`config.mk`:
```
export PLATFORM = asap7
export DESIGN_NAME = sevseg_scan_ctrl
export DESIGN_NICKNAME = d
export VERILOG_FILES = /design/src/rtl/sevseg_pkg.sv /design/src/rtl/sevseg_decoder.sv /design/src/rtl/sevseg_scan_ctrl.sv
export SDC_FILE = /design/constraint.sdc
export NUM_CORES = 1
export LEC_CHECK = 0
export ABC_AREA = 1
export BUFFER_PORTS_ARGS = -buffer_cell BUFx4_ASAP7_75t_R
export CAP_MARGIN = 5
export CORE_UTILIZATION = 65
export CORNER = WC
export CTS_CLUSTER_DIAMETER = 5
export DETAILED_ROUTE_END_ITERATION = 7
export GPL_ROUTABILITY_DRIVEN = 1
export GPL_TIMING_DRIVEN = 1
export PLACE_DENSITY = 0.87
export SYNTH_ARGS = -nofsm -noshare
export SYNTH_HDL_FRONTEND = slang
export SYNTH_SLANG_ARGS = --single-unit
```
`constraint.sdc`:
```
# times in ps, capacitances in fF
create_clock -name clk -period 927 [get_ports clk]
set_input_delay 92.7 -clock clk [delete_from_list [all_inputs] [get_ports clk]]
set_output_delay 92.7 -clock clk [all_outputs]
set_load 0.5 [all_outputs]
```
`src/rtl/sevseg_pkg.sv`:
```
// sevseg_pkg: shared types, constants and width helper for the seven-segment scan controller.
package sevseg_pkg;

    typedef enum logic [1:0] {
        IDLE,
        BLANK,
        SHOW
    } state_t;

    localparam logic [6:0] SEG_BLANK = 7'h7F;

    function automatic int width_of(input int n);
        return (n < 2) ? 1 : $clog2(n);
    endfunction

endpackage

```
`src/rtl/sevseg_decoder.sv`:
```
// sevseg_decoder: hex nibble to active-low {a,b,c,d,e,f,g} segment pattern.
module sevseg_decoder (
    input  logic [3:0] nibble,
    output logic [6:0] seg
);

    always_comb begin
        seg = 7'h7F;
        case (nibble)
            4'h0: seg = 7'h01;
            4'h1: seg = 7'h4F;
            4'h2: seg = 7'h12;
            4'h3: seg = 7'h06;
            4'h4: seg = 7'h4C;
            4'h5: seg = 7'h24;
            4'h6: seg = 7'h20;
            4'h7: seg = 7'h0F;
            4'h8: seg = 7'h00;
            4'h9: seg = 7'h04;
            4'hA: seg = 7'h08;
            4'hB: seg = 7'h60;
            4'hC: seg = 7'h31;
            4'hD: seg = 7'h42;
            4'hE: seg = 7'h30;
            4'hF: seg = 7'h38;
            default: seg = 7'h7F;
        endcase
    end

endmodule

```
`src/rtl/sevseg_scan_ctrl.sv`:
```
// sevseg_scan_ctrl: time-multiplexed seven-segment scanner with frame-aligned double buffering.
// Define SEVSEG_LZ_BLANK_EN to blank leading-zero digits (digit 0 always shown).
module sevseg_scan_ctrl
    import sevseg_pkg::*;
#(
    parameter int   NUM_DIGITS   = 4,
    parameter int   SLOT_CYCLES  = 50000,
    parameter int   BLANK_CYCLES = 500,
    parameter logic DIGIT_ON     = 1'b0
) (
    input  logic                      clk,
    input  logic                      rst,
    input  logic                      enable,
    input  logic                      load,
    input  logic [4*NUM_DIGITS-1:0]   value,
    input  logic [NUM_DIGITS-1:0]     dp_in,
    output logic [6:0]                seg,
    output logic                      dp,
    output logic [NUM_DIGITS-1:0]     dig_en,
    output logic                      pending,
    output logic                      frame_done
);

    localparam int CW = width_of(SLOT_CYCLES);
    localparam int IW = width_of(NUM_DIGITS);
    localparam logic [CW-1:0] BLANK_LAST = CW'(BLANK_CYCLES - 1);
    localparam logic [CW-1:0] SHOW_LAST  = CW'(SLOT_CYCLES - BLANK_CYCLES - 1);
    localparam logic [IW-1:0] IDX_LAST   = IW'(NUM_DIGITS - 1);
    localparam logic [NUM_DIGITS-1:0] DIG_OFF = {NUM_DIGITS{~DIGIT_ON}};

    state_t                    state, state_nx;
    logic [CW-1:0]             cnt, cnt_nx;
    logic [IW-1:0]             idx, idx_nx;
    logic [4*NUM_DIGITS-1:0]   active, shadow;
    logic [NUM_DIGITS-1:0]     active_dp, shadow_dp;
    logic                      commit, lz, show_nx;
    logic [6:0]                dec_seg;

    sevseg_decoder u_dec (
        .nibble (active[4*idx +: 4]),
        .seg    (dec_seg)
    );

`ifdef SEVSEG_LZ_BLANK_EN
    assign lz = (idx != '0) && ((active >> {idx, 2'b00}) == '0);
`else
    assign lz = 1'b0;
`endif

    always_comb begin
        state_nx = state;
        cnt_nx   = cnt + 1'b1;
        idx_nx   = idx;
        commit   = 1'b0;
        if (!enable) begin
            state_nx = IDLE;
            cnt_nx   = '0;
            idx_nx   = '0;
        end else begin
            case (state)
                IDLE: begin
                    state_nx = BLANK;
                    cnt_nx   = '0;
                end
                BLANK: if (cnt == BLANK_LAST) begin
                    state_nx = SHOW;
                    cnt_nx   = '0;
                end
                SHOW: if (cnt == SHOW_LAST) begin
                    state_nx = BLANK;
                    cnt_nx   = '0;
                    commit   = (idx == IDX_LAST);
                    idx_nx   = commit ? '0 : idx + 1'b1;
                end
                default: begin
                    state_nx = IDLE;
                    cnt_nx   = '0;
                    idx_nx   = '0;
                end
            endcase
        end
    end

    // idx only moves on the way out of SHOW, so while show_nx holds the decoder already sees the slot's digit
    assign show_nx = (state_nx == SHOW) && !lz;

    always_ff @(posedge clk or posedge rst) begin
        if (rst) begin
            state      <= IDLE;
            cnt        <= '0;
            idx        <= '0;
            active     <= '0;
            active_dp  <= '0;
            shadow     <= '0;
            shadow_dp  <= '0;
            pending    <= 1'b0;
            frame_done <= 1'b0;
            seg        <= SEG_BLANK;
            dp         <= 1'b1;
            dig_en     <= DIG_OFF;
        end else begin
            state      <= state_nx;
            cnt        <= cnt_nx;
            idx        <= idx_nx;
            frame_done <= commit;
            seg        <= show_nx ? dec_seg : SEG_BLANK;
            dp         <= show_nx ? ~active_dp[idx] : 1'b1;
            dig_en     <= show_nx ? DIG_OFF ^ (NUM_DIGITS'(1) << idx) : DIG_OFF;
            pending    <= !commit && (load || pending);
            if (load) begin
                shadow    <= value;
                shadow_dp <= dp_in;
            end
            if (commit) begin
                active    <= load ? value : shadow;
                active_dp <= load ? dp_in : shadow_dp;
            end
        end
    end

endmodule
```
==> summary.md, run 1 <==
| Metric | Value |
|---|---|
| Main synth FF type | DFFASRHQNx1 |
| Area growth syn-to-layout | 15.7% |
| LEAKAGE | around 650 nW |
| Top-area cell type share of the netlist area | between 40% and 50% |
| Vias in the first global route | 3452 |
| Post-DRT Antenna Nets | 0 |
| Fmax | between 1.5 and 2 GHz |
| Syn_area_per_cell | 0.142 um^2 |
| Io pins | 38 |
| Slew Viols, Final | 0 |
| Gpl congestion | roughly 0.53 |
| Via/cell ratio | roughly 5.9 |
| Sequential fraction of design power | 49.7% |
| Clk buf depth | 2 |
| Worst Path Max Fanout | 34 |
| Final non-filler cell total | between 500 and 600 |
| Logic pwr share | a little under an eighth |
| Critical path launch point type | flop |
| Initial Util | about two thirds |
| Clock Root Buffer | BUFx2 |
| Final Skew | around 12 ps |
| CTS resizes | 0 |
| Cts bufs inserted | 9 |
| RSZ-0062 raised after global routing | no |
| Worst Path Arrival | 635 ps |
| Critical Path RT | 1017 ps |
| Hold Path Class | input pin to async pin |
| Fin crit period | about 540 ps |
| CTS tree | done |
| M4 Routed Length | between 60 and 70 um |
| Library cells used by synthesis | 30 |
| Remaining Overflow, GRT | 0 |
| Yosys reg bits | 74 |
| # setup viols final | 0 |
| M3 wire len | between 400 and 500 um |
| Warnings from Yosys | 1 |
| Share of cells above drive strength 1 | approximately 22% |
| Sequential fraction of the synthesis area | roughly 48% |
| Synth Instances | 411 |
| Placement Cell Area | 65.9 um^2 |
| Dpl ws | roughly 400 ps |
| Area contributors post-synth | DFFASRHQNx1 (48%), NAND2x1 (9.6%), NOR2x1 (7.5%), INVx1 (5.2%), OA21x2 (4.7%) |
| Sw frac | roughly 32% |
| Hold buffer count at cts | 0 |
| DRT iter0 DRCs | between 80 and 90 |
| Switching power | 34.7 uW |
| Final Cycle Share | 58.7% |
| PD cells | approximately 1600 nW/um^2 |
| Die Footprint | approximately 130 um^2 |
| M2 Wirelength | ~310 um |
| Slew Limit Headroom | between 20% and 30% |
| Asr flop ratio synth | 100% |
| Crit path kind | flop to flop |
| Total GRT Usage | roughly 8.5% |
| Int Power | between 70 and 80 uW |
| VDD IR max | between 0.0006 and 0.0007 V |
| CTS H-tree lvls | 3 |
| Drt pass-1 iters | 3 |
| Mean routed wirelength per cell | about 1.4 um |
| Placed Cells | just under 600 |
| Max-cap violations | 0 |
| DIE HEIGHT | approximately 11 um |
| Layout Nets | between 500 and 600 |
| CORE AREA | approximately 86 um^2 |
| Status | finished, final reports clean |
| Number of remaining DRC errors | 0 |
| Post-route cell area | slightly below 70 um^2 |
| Clock group share of total power | 38.3% |
| Leading area contributor after synthesis | DFFASRHQNx1 |
| Core Rows | 34 |
| Total routed wirelength | 827 um |
| Die W | between 10 and 15 um |
| Largest net degree at the start of global routing | 51 |
| N_diodes | 0 |
| Final hold violations | 0 |
| Clk slew on worst S/H paths | approximately 58 ps |
| Vias | between 3000 and 4000 |
| Mapped cell area | about 58 um^2 |
| Setup bufs post-CTS | 0 |
| Detailed Place HPWL | between 600 and 700 um |
| First-pass GRT wire length | ~1.5 mm |
| Endpoint type of the worst setup path | flop |
| IO buf count | 37 |
| Num Clock Sinks | 74 |
| Setup TNS | 0 ps |
| Slew @ Worst Pin | between 200 and 250 ps |
| Setup slack after layout | between 300 and 400 ps |
| Worst skew pair latency | 99 ps |
[state kept, by name (all words and copies together), names as in the netlist, 4 cells and up]
name,flops
dig_en,4
active,16
active_dp,4
shadow,16
shadow_dp,4
seg,7
cnt,16
[critical path: stages (launching register included)]
cell	delay, ps
DFFASRHQNx1	167
NOR2x1	75
AND3x1	50
NAND2x2	106
INVx3	67
NAND2x1	37
OAI21x1	22
[final cells by class]
class                           instances  area, um^2
Sequential cell                        74        28.1
Multi-Input combinational cell        243        25.0
Inverter                               80        3.72
Timing Repair Buffer                   39        3.97
Fill cell                             454        18.9
Clock inverter                          5       0.452
Clock buffer                           11       0.933
Tap cell                               68        1.98
Tie cell                               74        3.24
[stage by stage]
stage | utilization (%) | power [mW] | hold slack (ps)
global route | 78.1 | 0.111 | 16.9
floorplan | - | 0.0650 | 82.6
finish | 78.1 | 0.107 | 20.2
global placement | 76.5 | 0.0675 | 88.7
detailed placement | 76.5 | 0.0676 | 88.7
CTS | 78.1 | 0.107 | 20.9
[Yosys cell counts, types with 2 or more instances]
master       number
AOI211x1          3
AO21x1           21
AO22x1            2
AND3x1            4
NOR2x1           50
INVx3             2
BUFx2             7
AOI22x1           2
AOI21x1          16
OR4x1             2
NOR2x2            5
NAND2x1          64
NOR3x2            2
XNOR2x2           2
XOR2x2            2
AND2x2            7
NOR3x1            5
BUFx6f            4
OAI21x1          21
NAND3x1           2
OA21x2           27
DFFASRHQNx1      74
NAND2x2           4
INVx2             9
INVx1            69
[worst paths after layout]
| path | from | end | slack (ps) | depth (start not counted) |
|---|---|---|---|---|
| max | idx[0] | active[5] | 382 | 6 |
| min | rst | cnt[3] | 20 | 2 |
| max reg2reg | idx[0] | active[5] | 382 | 6 |
| min reg2reg | active[1] | active[1] | 87 | 1 |
| max in group asynchronous | rst | dig_en[2] | 701 | 3 |
| min in group clk | enable | state[0] | 33 | 2 |
[routing by layer]
| layer | global-route usage [%] | part of all wire, % | vias to the layer above |
|---|---|---|---|
| M7 | 0 | 0 | - |
| M6 | 0 | 0 | 0 |
| M5 | 3.08 | 3.5 | 0 |
| M4 | 2.10 | 8.3 | 27 |
| M3 | 16.8 | 50 | 160 |
| M2 | 20.0 | 38 | 1932 |
| M1 | - | - | 1405 |
[power by group through the flow]
stage,Clock [mW],Sequential [mW],Combinational (mW)
after floorplan,0,0.0549,0.0101
after global placement,0,0.0549,0.0126
after detailed placement,0,0.0549,0.0126
after CTS,0.0413,0.0532,0.0127
after global routing,0.0437,0.0534,0.0136
final,0.0410,0.0532,0.0128
[cells in the final DEF, fill, tap and decap left out, types with 7 or more instances in the layout]
| cell type | netlist | final |
|---|---|---|
| AOI21x1 | 16 | 16 |
| NOR2x1 | 50 | 50 |
| NAND2x1 | 64 | 64 |
| INVx1 | 69 | 68 |
| TIEHIx1 | 1 | 74 |
| BUFx4 | 0 | 37 |
| AO21x1 | 21 | 21 |
| AND2x2 | 7 | 7 |
| OAI21x1 | 21 | 21 |
| DFFASRHQNx1 | 74 | 74 |
| OA21x2 | 27 | 27 |
| BUFx2 | 7 | 11 |
| INVx2 | 9 | 9 |
[kinds of logic (layout without fill, tap and decap cells)]
logic type | count (synthesis) | in the layout | share of synthesized area, %
AND/OR/NAND/NOR | 146 | 146 | 24.5
XOR/XNOR | 4 | 4 | 1.10
AO/OA/AOI/OAI | 93 | 93 | 17.4
other | 1 | 74 | 0.0751
flip-flops | 74 | 74 | 48.2
buffers and inverters | 93 | 135 | 8.82
Power figures use the tool's default switching activity.
==> run 2: changes to the inputs <==
ABC_AREA = 0   (was 1)
CORE_UTILIZATION = 60   (was 65)
PLACE_DENSITY = 0.82   (was 0.87)
clock period = 550 ps   (was 927 ps; I/O delays follow)
==> run 2 against run 1 <==
Compared with the run above:
- sequential power up 86%
- cell area fell by 3.6%
- synthesized area shrank 6.8%
- fmax rose by 13%
- non-clock buffer count rose by 24
- critical path type unchanged
- largest cell class unchanged
==> summary.md, run 2 <==
| Metric | Value |
|---|---|
| Status | finished, final reports clean (unchanged) |
| Slew @ Worst Pin | 209 ps (was 236 ps) |
| Mapped cell area | 54.2 um^2 (was 58.2 um^2) |
| IO buf count | 37 (unchanged) |
| Core Rows | 34 (unchanged) |
| Worst Path Max Fanout | 8 (was 34) |
| RSZ-0062 raised after global routing | no (unchanged) |
| Warnings from Yosys | 1 (unchanged) |
| Top cells by count, synth | DFFASRHQNx1 (74), NAND2x1 (40), INVx1 (27), AO21x1 (26), NOR2x1 (26) (was DFFASRHQNx1 (74), INVx1 (69), NAND2x1 (64), NOR2x1 (50), OA21x2 (27)) |
| Clock Root Buffer | BUFx2 (unchanged) |
| Synth Instances | 344 (was 411) |
| Commonest cells after routing, fill and taps aside | DFFASRHQNx1 (74), TIEHIx1 (74), NAND2x1 (40) (was DFFASRHQNx1 (74), TIEHIx1 (74), INVx1 (68)) |
| Io pins | 38 (unchanged) |
| Worst Reg-to-Reg Cells | 5 (was 6) |
| Yosys reg bits | 74 (unchanged) |
| First-pass GRT wire length | 1.51 mm (was 1.50 mm) |
| Library cells used by synthesis | 34 (was 30) |
| Remaining Overflow, GRT | 0 (unchanged) |
| Post-DRT Antenna Nets | 0 (unchanged) |
| Largest net degree at the start of global routing | 43 (was 51) |
| Final Skew | 11.2 ps (was 12.1 ps) |
| Fill cells | 442 (was 454) |
| Setup bufs post-CTS | 0 (unchanged) |
| Fmax | 2.07 GHz (was 1.84 GHz) |
| Critical Path RT | 628 ps (was 1017 ps) |
| Leading area contributor after synthesis | DFFASRHQNx1 (unchanged) |
| Via/cell ratio | 6.47 (was 5.93) |
| Clk slew on worst S/H paths | 58 ps (about the same) |
| # setup viols final | 0 (unchanged) |
| Critical path launch point type | flop (unchanged) |
| Crit-path max cell delay | 135 ps (was 167 ps) |
| CP max-delay cell | DFFASRHQNx1 (unchanged) |
| Fin crit period | 483 ps (was 545 ps) |
| Gpl congestion | 0.562 (was 0.529) |
| Total routed wirelength | 892 um (was 827 um) |
| Detailed Place HPWL | 616 um (was 640 um) |
| Mean routed wirelength per cell | 1.63 um (was 1.39 um) |
| PD cells | 2830 nW/um^2 (was 1590 nW/um^2) |
| Area growth syn-to-layout | 19.6% (was 15.7%) |
| Endpoint type of the worst setup path | flop (unchanged) |
| Area contributors post-synth | DFFASRHQNx1 (52%), NAND2x1 (6.5%), OA21x2 (4.7%), AO21x1 (4.2%), NOR2x1 (4.2%) (was DFFASRHQNx1 (48%), NAND2x1 (9.6%), NOR2x1 (7.5%), INVx1 (5.2%), OA21x2 (4.7%)) |
| Worst Path Arrival | 561 ps (was 635 ps) |
| Main synth FF type | DFFASRHQNx1 (unchanged) |
| Hold Path Class | input pin to async pin (unchanged) |
| Setup TNS | 0 ps (unchanged) |
| Vias in the first global route | 3243 (was 3452) |
| Final hold violations | 0 (unchanged) |
| Hold slack | 6.26 ps (was 20.2 ps) |
| Drt pass-1 iters | 4 (was 3) |
| Top-area cell type share of the netlist area | 51.7% (was 48.2%) |
| Number of remaining DRC errors | 0 (unchanged) |
| Syn_area_per_cell | 0.158 um^2 (was 0.142 um^2) |
| Util after Layout | 74.8% (was 78.1%) |
| CTS tree | done (unchanged) |
| CTS H-tree lvls | 3 (unchanged) |
| Asr flop ratio synth | 100% (unchanged) |
| Die W | 11.5 um (about the same) |
| Final Cycle Share | 87.8% (was 58.7%) |
| Max-cap violations | 0 (unchanged) |
| Slew Limit Headroom | 34.6% (was 26.2%) |
| Initial Util | 62.5% (was 67.5%) |
| VDD IR max | 0.00103 V (was 0.000689 V) |
| RR Endpoint | cnt[15] (was active[5]) |
| Slew Viols, Final | 0 (unchanged) |
| Crit path kind | flop to flop (unchanged) |
| Crit path cell chain | OR4x1 -> OR4x2 -> OR3x1 -> XOR2x2 -> AND2x4 (was NOR2x1 -> AND3x1 -> NAND2x2 -> INVx3 -> NAND2x1 -> OAI21x1) |
| DRT iter0 DRCs | 158 (was 85) |
| LEAKAGE | 671 nW (was 653 nW) |
| Vias | 3535 (was 3524) |
| Total power | 184 uW (was 107 uW) |
| CORE AREA | 86.8 um^2 (was 86.3 um^2) |
| Share of cells above drive strength 1 | 31.0% (was 22.2%) |
| N_diodes | 0 (unchanged) |
| Total GRT Usage | 8.55% (was 8.51%) |
| FF+latch area | 28.1 um^2 (unchanged) |
| Layout Nets | 498 (was 545) |
| Worst skew pair latency | 97 ps (was 99 ps) |
| Clk buf depth | 2 (unchanged) |
| Count leader, synth | DFFASRHQNx1 (unchanged) |
| Sequential fraction of the synthesis area | 51.7% (was 48.2%) |
| FF-to-FF Start | cnt[0] (was idx[0]) |
| Cts bufs inserted | 9 (unchanged) |
| Die Footprint | 132 um^2 (was 131 um^2) |
| Num Clock Sinks | 74 (unchanged) |
| Worst R2R Setup Slack | 67 ps (was 382 ps) |
| Largest regs | active x16, cnt x16, shadow x16 (unchanged) |
| DIE HEIGHT | 11.5 um (about the same) |
| Area taken by multi-input logic gates | 23.3 um^2 (was 25.0 um^2) |
-- run 2: timing repair --
action | 4_1_cts | 5_1_grt
hold endpoints to repair | 22 | 0
hold buffers | 21 | 0
gates resized for setup | 0 | 0
-- run 2: through the flow --
step | cells | worst slack (ps) | area, um^2
after floorplan | 417 | 12.2 | 57.4
after global placement | 510 | 81.9 | 62.1
after CTS | 546 | 70.2 | 64.9
final | 546 | 67.0 | 64.9
after detailed placement | 510 | 75.0 | 62.1
after global routing | 546 | 57.5 | 64.9
-- run 2: area by class of cell --
type	count	share of cell area [%]
clock buffer	11	1.39
clock inverter	4	0.517
inverter	29	2.04
multi-input combinational	223	35.9
sequential	74	43.2
tap	68	3.06
tie	74	4.99
timing repair buffer	63	8.88
-- run 2: cell families after synthesis --
kind of cell | after synthesis | synth area share [%]
fa+ha+maj | 1 | 0.242
buf+inv | 46 | 5.27
compound gates | 83 | 18.4
xor+xnor | 3 | 0.887
other cells | 1 | 0.0806
simple gates | 136 | 23.4
flops | 74 | 51.7
-- run 2: how the worst max path moves through the flow --
stage | startpoint | to | cells after the start
after floorplan | rst | dig_en[0] | 1
after global placement | cnt[0] | cnt[15] | 5
after detailed placement | cnt[0] | cnt[15] | 5
after CTS | cnt[0] | cnt[15] | 5
after global routing | cnt[4] | active_dp[3] | 6
final | cnt[0] | cnt[15] | 5
-- run 2: per-layer routing --
layer | global-route usage [%] | share of wire (%) | routed length [um] | vias up
M7 | 0 | 0 | 0 | -
M6 | 0 | 0 | 0 | 0
M5 | 2.75 | 3.0 | 27 | 0
M4 | 2.57 | 9.4 | 84 | 25
M3 | 16.1 | 49 | 434 | 187
M2 | 21.0 | 39 | 346 | 1959
M1 | - | - | - | 1364
-- run 2: worst max-delay path, delay by kind of cell, from the launching register on --
| family | cells | cell delay, ps |
|---|---|---|
| AND/OR/NAND/NOR | 4 | 273 |
| flip-flops | 1 | 135 |
| XOR/XNOR | 1 | 55 |
-- run 2: power breakdown --
group	internal [mW]	switching, mW	leakage, nW
Sequential	0.0971	0.00189	189
Clock	0.0220	0.0427	18.0
Combinational	0.00832	0.0110	465
==> run 3: changes to the inputs <==
ABC_AREA = 1   (was 0)
==> run 3 against run 2 <==
Compared with the run above:
- sequential share of layout area fell by 1.9 points
- total power fell by 0.23%
- die area rose by 6.1%
==> summary.md, run 3 (synthesized netlist as in run 1, its figures left out) <==
| Metric | Value |
|---|---|
| Status | finished, final reports clean (unchanged) |
| Commonest cells after routing, fill and taps aside | DFFASRHQNx1 (74), TIEHIx1 (74), INVx1 (68) (was DFFASRHQNx1 (74), TIEHIx1 (74), NAND2x1 (40)) |
| Total GRT Usage | 8.35% (was 8.55%) |
| Post-DRT Antenna Nets | 0 (unchanged) |
| Vias | 3515 (was 3535) |
| Share of cells above drive strength 1 | 22.8% (was 31.0%) |
| Worst Reg-to-Reg Cells | 9 (was 5) |
| # setup viols final | 0 (unchanged) |
| DRT iter0 DRCs | 63 (was 158) |
| Final hold violations | 0 (unchanged) |
| Fin crit period | 465 ps (was 483 ps) |
| Worst skew pair latency | 98 ps (was 97 ps) |
| Switching power | 59.5 uW (was 55.6 uW) |
| First-pass GRT wire length | 1.52 mm (was 1.51 mm) |
| Worst R2R Setup Slack | 85 ps (was 67 ps) |
| Vias in the first global route | 3490 (was 3243) |
| Clk buf depth | 2 (unchanged) |
| Endpoint type of the worst setup path | flop (unchanged) |
| Logic pwr share | 11.7% (was 10.7%) |
| Clk slew on worst S/H paths | 61 ps (was 58 ps) |
| Worst Path Arrival | 534 ps (was 561 ps) |
| Via/cell ratio | 5.84 (was 6.47) |
| Largest net degree at the start of global routing | 45 (was 43) |
| M4 Routed Length | 77 um (was 84 um) |
| Mean routed wirelength per cell | 1.43 um (was 1.63 um) |
| CORE AREA | 95.0 um^2 (was 86.8 um^2) |
| Sw frac | 32.5% (was 30.3%) |
| Critical path launch point type | flop (unchanged) |
| Io pins | 38 (unchanged) |
| CTS H-tree lvls | 3 (unchanged) |
| PD cells | 2700 nW/um^2 (was 2830 nW/um^2) |
| Setup TNS | 0 ps (unchanged) |
| Die Footprint | 140 um^2 (was 132 um^2) |
| Max-cap violations | 0 (unchanged) |
| Int Power | 123 uW (was 127 uW) |
| Cts bufs inserted | 9 (unchanged) |
| Largest regs | active x16, cnt x16, shadow x16 (unchanged) |
| Fill cells | 511 (was 442) |
| Drt pass-1 iters | 4 (unchanged) |
| Setup bufs post-CTS | 0 (unchanged) |
| Clock group share of total power | 39.4% (was 35.3%) |
| Die W | 11.9 um (was 11.5 um) |
| FF-to-FF Start | cnt[9] (was cnt[0]) |
| Gpl congestion | 0.533 (was 0.562) |
| Hold Path Class | input pin to async pin (unchanged) |
| Num Clock Sinks | 74 (unchanged) |
| RSZ-0062 raised after global routing | no (unchanged) |
| Post-route cell area | 67.9 um^2 (was 64.9 um^2) |
| Critical Path RT | 619 ps (was 628 ps) |
| Sequential fraction of design power | 49.0% (was 54.0%) |
| Placement Cell Area | 66.3 um^2 (was 62.1 um^2) |
| N_diodes | 0 (unchanged) |
| Clock Root Buffer | BUFx2 (unchanged) |
| Number of remaining DRC errors | 0 (unchanged) |
| Slew @ Worst Pin | 222 ps (was 209 ps) |
| Slew Limit Headroom | 30.6% (was 34.6%) |
| M2 Wirelength | 324 um (was 346 um) |
| LEAKAGE | 662 nW (was 671 nW) |
| Crit path kind | flop to flop (unchanged) |
| Final Skew | 10.7 ps (was 11.2 ps) |
| Total routed wirelength | 862 um (was 892 um) |
| CTS tree | done (unchanged) |
| Fmax | 2.15 GHz (was 2.07 GHz) |
| Initial Util | 61.3% (was 62.5%) |
| Core Rows | 36 (was 34) |
| M3 wire len | 438 um (was 434 um) |
| Layout Nets | 549 (was 498) |
| DIE HEIGHT | 11.9 um (was 11.5 um) |
| RR Endpoint | active[0] (was cnt[15]) |
| Worst Path Max Fanout | 23 (was 8) |
| Remaining Overflow, GRT | 0 (unchanged) |
| VDD IR max | 0.00147 V (was 0.00103 V) |
| Area growth syn-to-layout | 16.6% (was 19.6%) |
| Detailed Place HPWL | 666 um (was 616 um) |
| Slew Viols, Final | 0 (unchanged) |
| Top layer in use | M5 (unchanged) |
| Final Cycle Share | 84.6% (was 87.8%) |
| IO buf count | 37 (unchanged) |
run 3: cell types whose count changed in the layout (fill, tap and decap cells not counted), sizes merged, moves of 7 or more:
cell,previous run,this run
INV,33,85
BUF,74,54
AND2,15,7
NOR3,0,7
AND3,18,4
NOR2,26,55
AOI21,3,16
OAI21,2,21
NAND2,40,68
OR3,11,1
run 3: how the worst max path moves through the flow:
stage / start / to / cells past startpoint
after floorplan: rst / dig_en[0] / 1
after global placement: idx[1] / seg[0] / 8
after detailed placement: idx[1] / seg[5] / 7
after CTS: cnt[9] / active[0] / 9
after global routing: cnt[9] / active[0] / 9
final: cnt[9] / active[0] / 9
run 3: power groups by stage:
stage	Combinational (mW)	Sequential, mW	Clock, mW
CTS	0.0213	0.0897	0.0727
floorplan	0.0167	0.0925	0
finish	0.0214	0.0897	0.0721
detailed placement	0.0211	0.0926	0
global route	0.0229	0.0899	0.0769
global placement	0.0209	0.0925	0
run 3: per-layer routing:
layer / global-route usage (%) / vias up
M1: - / 1414
M2: 19.0 / 1926
M3: 16.9 / 147
M4: 2.94 / 28
M5: 2.32 / 0
M6: 0 / 0
M7: 0 / -
run 3: worst max-delay path, cell delays in order, from the launching register on:
cell,delay [ps]
DFFASRHQNx1,135
INVx2,29
NOR2x1,21
NAND2x1,21
NOR2x1,29
NAND2x1,25
INVx2,20
NAND2x2,49
BUFx6f,62
AO21x1,38
run 3: per-stage QoR:
step | utilization [%] | total power, mW | instances | setup WS [ps] | hold slack (ps)
after global routing | 71.4 | 0.190 | 602 | 67.9 | 2.03
final | 71.4 | 0.183 | 602 | 84.6 | 3.69
after floorplan | - | 0.109 | 484 | 12.2 | 82.6
after detailed placement | 69.8 | 0.114 | 585 | 96.4 | 86.5
after global placement | 69.8 | 0.113 | 585 | 103 | 86.1
after CTS | 71.4 | 0.184 | 602 | 86.6 | 5.85
run 3: layout make-up:
cell class | count | area, um^2 | area share [%]
clock inverters | 5 | 0.452 | 0.666
flip-flops and latches | 74 | 28.1 | 41.3
well taps | 72 | 2.10 | 3.09
multi-input cells | 243 | 25.0 | 36.8
repair buffers | 43 | 4.30 | 6.34
clock buffers | 11 | 1.01 | 1.48
tie cells | 74 | 3.24 | 4.77
inverters | 80 | 3.72 | 5.48
run 3: timing repair:
action | 4_1_cts | 5_1_grt
hold buffers | 1 | 0
resized for setup | 0 | 0
endpoints found under the hold margin | 1 | 0
